<file path="src/rtl/vga_pkg.sv">
// vga_pkg: shared VGA timing defaults, colour type and fetch FSM states
package vga_pkg;
  typedef logic [15:0] rgb565_t;
  typedef enum logic [1:0] {IDLE, REQ, CAPT} fetch_t;
  localparam logic [9:0] DEF_H_ACTIVE = 10'd640;
  localparam logic [9:0] DEF_H_FP = 10'd16;
  localparam logic [9:0] DEF_H_SYNC = 10'd96;
  localparam logic [9:0] DEF_H_BP = 10'd48;
  localparam logic [9:0] DEF_V_ACTIVE = 10'd480;
  localparam logic [9:0] DEF_V_FP = 10'd10;
  localparam logic [9:0] DEF_V_SYNC = 10'd2;
  localparam logic [9:0] DEF_V_BP = 10'd33;
  localparam logic [9:0] DEF_H_TOTAL = DEF_H_ACTIVE + DEF_H_FP + DEF_H_SYNC + DEF_H_BP;
  localparam logic [9:0] DEF_V_TOTAL = DEF_V_ACTIVE + DEF_V_FP + DEF_V_SYNC + DEF_V_BP;
  localparam logic [9:0] DEF_X0 = 10'd256;
  localparam logic [9:0] DEF_Y0 = 10'd176;
  localparam int DEF_SCALE_LOG2 = 3;
  localparam rgb565_t DEF_FG_COLOR = 16'hFFFF;
  localparam rgb565_t DEF_BG_COLOR = 16'h001F;
endpackage

</file>
<file path="src/rtl/vga_timing.sv">
// vga_timing: h/v counters with registered sync and display-enable decode
module vga_timing
  import vga_pkg::*;
#(
  parameter logic [9:0] H_ACTIVE = DEF_H_ACTIVE,
  parameter logic [9:0] H_FP = DEF_H_FP,
  parameter logic [9:0] H_SYNC = DEF_H_SYNC,
  parameter logic [9:0] H_BP = DEF_H_BP,
  parameter logic [9:0] V_ACTIVE = DEF_V_ACTIVE,
  parameter logic [9:0] V_FP = DEF_V_FP,
  parameter logic [9:0] V_SYNC = DEF_V_SYNC,
  parameter logic [9:0] V_BP = DEF_V_BP
) (
  input  logic       clk,
  input  logic       rst,
  output logic [9:0] h,
  output logic [9:0] v,
  output logic       active,
  output logic       hsync,
  output logic       vsync,
  output logic       de
);
  localparam logic [9:0] HT = H_ACTIVE + H_FP + H_SYNC + H_BP;
  localparam logic [9:0] VT = V_ACTIVE + V_FP + V_SYNC + V_BP;
  always_comb active = h < H_ACTIVE && v < V_ACTIVE;
  always_ff @(posedge clk) begin
    if (rst) begin
      h <= 10'd0;
      v <= 10'd0;
      hsync <= 1'b1;
      vsync <= 1'b1;
      de <= 1'b0;
    end else begin
      h <= (h == HT - 10'd1) ? 10'd0 : h + 10'd1;
      if (h == HT - 10'd1) v <= (v == VT - 10'd1) ? 10'd0 : v + 10'd1;
      hsync <= !(h >= H_ACTIVE + H_FP && h < H_ACTIVE + H_FP + H_SYNC);
      vsync <= !(v >= V_ACTIVE + V_FP && v < V_ACTIVE + V_FP + V_SYNC);
      de <= active;
    end
  end
endmodule

</file>
<file path="src/rtl/vga_ram_display.sv">
// vga_ram_display: renders a 16x16 RAM bitmap on VGA, fetching rows in hblank
module vga_ram_display
  import vga_pkg::*;
#(
  parameter logic [9:0] H_ACTIVE = DEF_H_ACTIVE,
  parameter logic [9:0] H_FP = DEF_H_FP,
  parameter logic [9:0] H_SYNC = DEF_H_SYNC,
  parameter logic [9:0] H_BP = DEF_H_BP,
  parameter logic [9:0] V_ACTIVE = DEF_V_ACTIVE,
  parameter logic [9:0] V_FP = DEF_V_FP,
  parameter logic [9:0] V_SYNC = DEF_V_SYNC,
  parameter logic [9:0] V_BP = DEF_V_BP,
  parameter logic [9:0] X0 = DEF_X0,
  parameter logic [9:0] Y0 = DEF_Y0,
  parameter int SCALE_LOG2 = DEF_SCALE_LOG2,
  parameter rgb565_t FG_COLOR = DEF_FG_COLOR,
  parameter rgb565_t BG_COLOR = DEF_BG_COLOR
) (
  input  logic        clk,
  input  logic        rst,
  input  logic        ram_busy,
  output logic [3:0]  read_addr,
  input  logic [15:0] read_data,
  output logic        hsync,
  output logic        vsync,
  output logic        de,
  output logic [15:0] rgb,
  output logic        frame_start,
  output logic        underrun
);
  localparam logic [9:0] HT = H_ACTIVE + H_FP + H_SYNC + H_BP;
  localparam logic [9:0] VT = V_ACTIVE + V_FP + V_SYNC + V_BP;
  localparam logic [9:0] BOX = 10'(16 << SCALE_LOG2);
  logic [9:0] h, v, dx, dy, ny;
  logic [3:0] col, row;
  logic active, in_box, trigger, abort;
  logic [15:0] line_buf;
  rgb565_t pix;
  fetch_t state, next;
  vga_timing #(
    .H_ACTIVE(H_ACTIVE), .H_FP(H_FP), .H_SYNC(H_SYNC), .H_BP(H_BP),
    .V_ACTIVE(V_ACTIVE), .V_FP(V_FP), .V_SYNC(V_SYNC), .V_BP(V_BP)
  ) u_timing (
    .clk(clk), .rst(rst), .h(h), .v(v), .active(active),
    .hsync(hsync), .vsync(vsync), .de(de)
  );
  always_comb begin
    dx = h - X0;
    ny = (v == VT - 10'd1) ? 10'd0 : v + 10'd1;
    dy = ny - Y0;
    col = 4'(dx >> SCALE_LOG2);
    row = 4'(dy >> SCALE_LOG2);
    in_box = h >= X0 && h < X0 + BOX && v >= Y0 && v < Y0 + BOX;
    pix = !active ? 16'h0000 : (in_box && line_buf[~col]) ? FG_COLOR : BG_COLOR;
    trigger = h == H_ACTIVE && ny >= Y0 && ny < Y0 + BOX;
    abort = state == REQ && h == HT - 10'd1;
    next = state;
    next = state == IDLE ? (trigger ? REQ : IDLE) :
           state == REQ  ? (abort ? IDLE : ram_busy ? REQ : CAPT) : IDLE;
  end
  always_ff @(posedge clk) begin
    if (rst) state <= IDLE;
    else state <= next;
  end
  always_ff @(posedge clk) begin
    if (rst) begin
      line_buf <= 16'h0000;
      read_addr <= 4'd0;
      rgb <= 16'h0000;
      frame_start <= 1'b0;
      underrun <= 1'b0;
    end else begin
      rgb <= pix;
      frame_start <= h == 10'd0 && v == 10'd0;
      underrun <= abort;
      if (state == IDLE && trigger) read_addr <= row;
      if (state == CAPT) line_buf <= read_data;
    end
  end
endmodule
</file>
<file path="config.mk">
export PLATFORM = ihp-sg13g2
export DESIGN_NAME = vga_ram_display
export DESIGN_NICKNAME = d
export VERILOG_FILES = /design/src/rtl/vga_pkg.sv /design/src/rtl/vga_timing.sv /design/src/rtl/vga_ram_display.sv
export SDC_FILE = /design/constraint.sdc
export NUM_CORES = 1
export LEC_CHECK = 0
export BUFFER_PORTS_ARGS = -buffer_cell sg13g2_buf_2
export CORE_AREA = 22 22 116 119
export CTS_CLUSTER_SIZE = 6
export DETAILED_ROUTE_END_ITERATION = 10
export DIE_AREA = 0 0 138 141
export GPL_ROUTABILITY_DRIVEN = 0
export MAX_ROUTING_LAYER = Metal4
export PLACE_DENSITY = 0.88
export SYNTH_ARGS = -nofsm -noshare
export SYNTH_HDL_FRONTEND = slang
export SYNTH_SLANG_ARGS = --single-unit
</file>
<file path="constraint.sdc">
create_clock -name clk -period 2.47 [get_ports clk]
set_clock_uncertainty 0.1 [all_clocks]
set_input_delay 0.247 -clock clk [delete_from_list [all_inputs] [get_ports clk]]
set_output_delay 0.247 -clock clk [all_outputs]
set_load 0.05 [all_outputs]
</file>
==> results.ini, run 1 <==
[run_status]
status=finished, final reports clean

[synthesis]
ys_seq_area_frac=0.514
yosysWarnings=1
yosys.area.top_type_share=0.514
synthTopCellsByArea=dfrbpq_1 51%, nand2_1 7.0%, a21oi_1 5.2%
syn_area_sq_mm=0.00467
ys_seq_elements=49
syn-instance-count=277
postSynthAreaPerCell_sq_um=16.9
synth_ff_type=dfrbpq_1
synth_top_area_cell=dfrbpq_1
synth.distinct_cells=31

[min_path]
hold_class=primary input to flop
hp-start=ram_busy
hold_depth=2
min_to=state[1]

[pwr]
p_leak_nw=229
power.total_mw=1.45
power_density_mw_per_mm2=265
vdd_ir_drop_max_uv=5380

[global_routing]
grt_pass1_vias=2169
grt_pass1_wl_mm=13.3
grt_overflow=0
antenna_found_initial=0
grt_usage=0.0840
grt_max_degree=9

[finish]
final_cell_mix=49 x dfrbpq_1, 49 x tiehi, 45 x nand2_1
filler_cell_count=489
antenna_cells=0
area_growth_pct=16.9
drive_gt1_frac=0.143
finalNetCount=385
final_cells=371

[route]
drc=0
via_count=2084
first_iter_violations=249
antenna_left=0
top_layer=Metal4
viasPerCell=5.62
routed-wl-metal3_mm=3.63
routedLengthmetal2_mm=4.47
dr.pass1.iters=4
wire_per_inst_um=22.4
wirelength_mm=8.33
wl_metal4_um=222

[die]
die-height_um=141
coreArea_sq_mm=0.00885
taps=0
initial_utilization=0.528
fp.dieW_um=138
rows=25
dieArea_sq_mm=0.0195
boundaryPins=44

[worst_setup_path]
crit_fanout=8
path_class=flop to flop
worstPathArrival_ps=1760
reg2reg_to=read_addr[0]
reg2reg_from=u_timing.v[3]
critPathLaunchType=flop
r2r.worst_path.cells=7
cp.required_ps=2480
r2r_slack_ps=710
crit_path_end_kind=flop

[timing]
final_hold_viol_count=0
max_slew_margin=0.870
fmax_mhz=570
period_needed_ps=1760
rsz0062_at_grt=no
finalMaxSlewViolations=0
min_period_over_period=0.711
tightest_slew_ps=326
fanout_violations=0
fin_setup_tns_ps=0
setup_viol=0

[clocking]
cts.sinks=49
cts.reportedPaths.clkPinSlew_ps=50
holdBufCountCts=0
cts_setup_buffers=0
numCtsBuffers=9
cts_max_level=3
clock_path_buffers=2
cts_resized=0
cts_root_buf=buf_4
tritoncts=built
worstSkewPairLatency_ps=240

[place]
dp_hpwl_mm=6.69
io_buffers=43
placed_cells=355

[flow_run]
maxCapViolations=0

-- registers in the layout, summed over array words and instances, names as in the netlist, 2 cells and up --
register    flops
rgb             2
line_buf       16
read_addr       4
state           2
u_timing.v     10
u_timing.h     10
-- power by group --
part           switching (mW)  total, mW  internal (mW)
logic                  0.0352     0.0522         0.0170
registers             0.00435       1.08           1.07
clock network           0.177      0.320          0.143
total                   0.217       1.45           1.23
-- layout make-up --
type / count / area (sq um) / share of cell area
tie cells: 49 / 356 / 0.0652
multi-input cells: 191 / 1980 / 0.364
clock buffers: 9 / 131 / 0.0239
flip-flops and latches: 49 / 2400 / 0.440
clock inverters: 7 / 38.1 / 0.00698
inverters: 5 / 27.2 / 0.00499
repair buffers: 61 / 521 / 0.0954
-- how the worst max path moves through the flow --
stage                   from  slack (ps)            end
5_1_grt        u_timing.v[3]         610   read_addr[0]
6_report       u_timing.v[3]         710   read_addr[0]
2_1_floorplan  u_timing.h[3]         960  u_timing.v[8]
4_1_cts        u_timing.v[3]         760   read_addr[0]
3_3_place_gp   u_timing.v[3]         900   read_addr[0]
3_5_place_dp   u_timing.v[3]         790   read_addr[0]
-- Yosys cell counts (3+ instances only) --
cell,count
a21oi_1,27
and3_1,3
and4_1,4
xor2_1,10
o21ai_1,9
nor2_1,20
mux2_1,3
buf_1,28
or3_1,3
dfrbpq_1,49
nand3_1,9
nor4_1,5
or4_1,3
nor2b_1,6
nor3_1,11
xnor2_1,7
nand4_1,8
nand2_1,45
mux4_1,5
inv_1,5
or2_1,4
and2_1,4
-- stage by stage --
step	worst slack [ps]	instance area [sq um]	utilization	hold WS [ps]
after floorplan	962	5020	-	177
after global placement	897	5290	0.598	189
after detailed placement	790	5290	0.598	197
after CTS	762	5460	0.617	30.4
after global routing	606	5460	0.617	17.4
final	715	5460	0.617	39.9
-- per-layer routing --
metal / GRT usage / vias to the layer above
Metal1: - / 1113
Metal2: 0.157 / 926
Metal4: 0 / 0
Metal5: - / -
Metal3: 0.0916 / 45
-- critical path: stages (launching register included) --
cell and delay, ps:
dfrbpq_1 260, and4_1 230, buf_1 180, and3_1 160
or3_1 90, nand4_1 280, or4_1 260, a21oi_1 80
-- cells by family (layout without fill, tap and decap cells) --
family	Yosys count	after routing	share of synthesized area
muxes	8	8	0.0524
AOI/OAI and AO/OA	38	38	0.0750
xor gates and xnor gates	17	17	0.0528
buffers and inverters	36	82	0.0594
DFF	49	49	0.514
and+or+nand+nor	128	128	0.245
other	1	49	0.00155
No activity file was read; power rests on OpenSTA's default activity.
==> run 2: changes to the inputs <==
- clock period: 2.47 -> 1.7 ns (I/O delays scaled with it)
==> results.ini, run 2 (synthesis results as in run 1) <==
[pwr]
vdd_ir_drop_max_uv=9230
p_leak_nw=227
power.total_mw=2.13
power_density_mw_per_mm2=375

[finish]
top_register=line_buf
antenna_cells=0
final_area_sq_mm=0.00568
drive_gt1_frac=0.137
finalNetCount=401
final_core_util=0.642
largestRegisters=line_buf: 16 flops, u_timing.h: 10 flops, u_timing.v: 10 flops
largest_register_ffs=16
final_cell_mix=49 x dfrbpq_1, 49 x tiehi, 45 x nand2_1
area_growth_pct=21.7

[route]
drc=0
viasPerCell=5.65
wirelength_mm=8.57
first_iter_violations=133
dr.pass1.iters=4
via_count=2186
wire_per_inst_um=22.1
antenna_left=0

[clocking]
cts_root_buf=buf_4
numCtsBuffers=9
cts_max_level=3
cts_resized=0
tritoncts=built
worstSkewPairLatency_ps=240
clock_path_buffers=2
cts.sinks=49
cts.reportedPaths.clkPinSlew_ps=50

[timing]
min_period_over_period=0.901
setup_viol=0
final_hold_viol_count=0
finalMaxSlewViolations=0
tightest_slew_ps=303
fin_setup_tns_ps=0
rsz0062_at_grt=no
period_needed_ps=1530
fanout_violations=0
fmax_mhz=653
max_slew_margin=0.879

[place]
post_dp_cell_area_sq_mm=0.00532
dp_hpwl_mm=6.50
io_buffers=43

[die]
boundaryPins=44
coreArea_sq_mm=0.00885
rows=25
initial_utilization=0.528
taps=0
dieArea_sq_mm=0.0195
fp.dieW_um=138
die-height_um=141

[global_routing]
grt_max_degree=9
grt_overflow=0
grt_pass1_wl_mm=13.5
antenna_found_initial=0
grt_pass1_vias=2185
grt_usage=0.0870

[worst_setup_path]
cp.required_ps=1730
crit_fanout=7
crit_path_end_kind=flop
critPathLaunchType=flop
worstPathArrival_ps=1560
r2r.worst_path.cells=8
path_class=flop to flop

[flow_run]
maxCapViolations=0

[run_status]
status=finished, final reports clean

[min_path]
hold_class=primary input to flop
hold_depth=3

==> run 2: changes by cell type in the layout (fill, tap and decap cells not counted) <==
cell           change
buf_1              +4
dlygate4sd3_1     +12
==> run 2: area by class of cell <==
cell class,count,area [sq um]
repair buffers,77,746
flip-flops and latches,49,2400
clock buffers,9,131
tie cells,49,356
clock inverters,7,38.1
inverters,5,27.2
multi-input cells,191,1980
fillers,432,3160
==> run 2: routing by layer <==
layer / track usage / wire length (um) / vias up / share of wire
Metal5: - / 0 / - / 0
Metal4: 0.00171 / 216 / 0 / 0.025
Metal3: 0.0896 / 3740 / 39 / 0.44
Metal2: 0.169 / 4610 / 997 / 0.54
Metal1: - / - / 1150 / -
==> run 2: stage by stage <==
step,setup WS (ps),instances,hold WS (ps)
after detailed placement,193,359,194
after global placement,249,359,188
final,168,387,7.07
after CTS,179,383,0.741
after global routing,11.2,387,1.40
after floorplan,192,325,131
==> run 2: report_power, final <==
group / internal (mW) / total, mW / switching [mW]
clock network: 0.208 / 0.477 / 0.270
logic: 0.0392 / 0.0935 / 0.0543
registers: 1.56 / 1.56 / 0.00587
total: 1.80 / 2.13 / 0.330
==> run 2: worst paths after layout <==
kind | end | slack, ps | from
setup / recovery | read_addr[3] | 170 | u_timing.v[3]
hold / removal | line_buf[14] | 7 | read_data[14]
setup reg to reg | read_addr[3] | 170 | u_timing.v[3]
hold reg to reg | line_buf[0] | 200 | line_buf[0]
==> run 2: what timing repair did <==
item,in CTS,in global routing
hold buffers,8,4
endpoints found under the hold margin,8,4
setup buffers,0,0
==> run 2: critical path: stages (launching register included) <==
cell and delay [ps]:
dfrbpq_1 250, and4_1 260, buf_1 150, and3_1 140, or3_1 80, nand4_1 110, buf_1 130, o21ai_1 100
a21oi_1 80
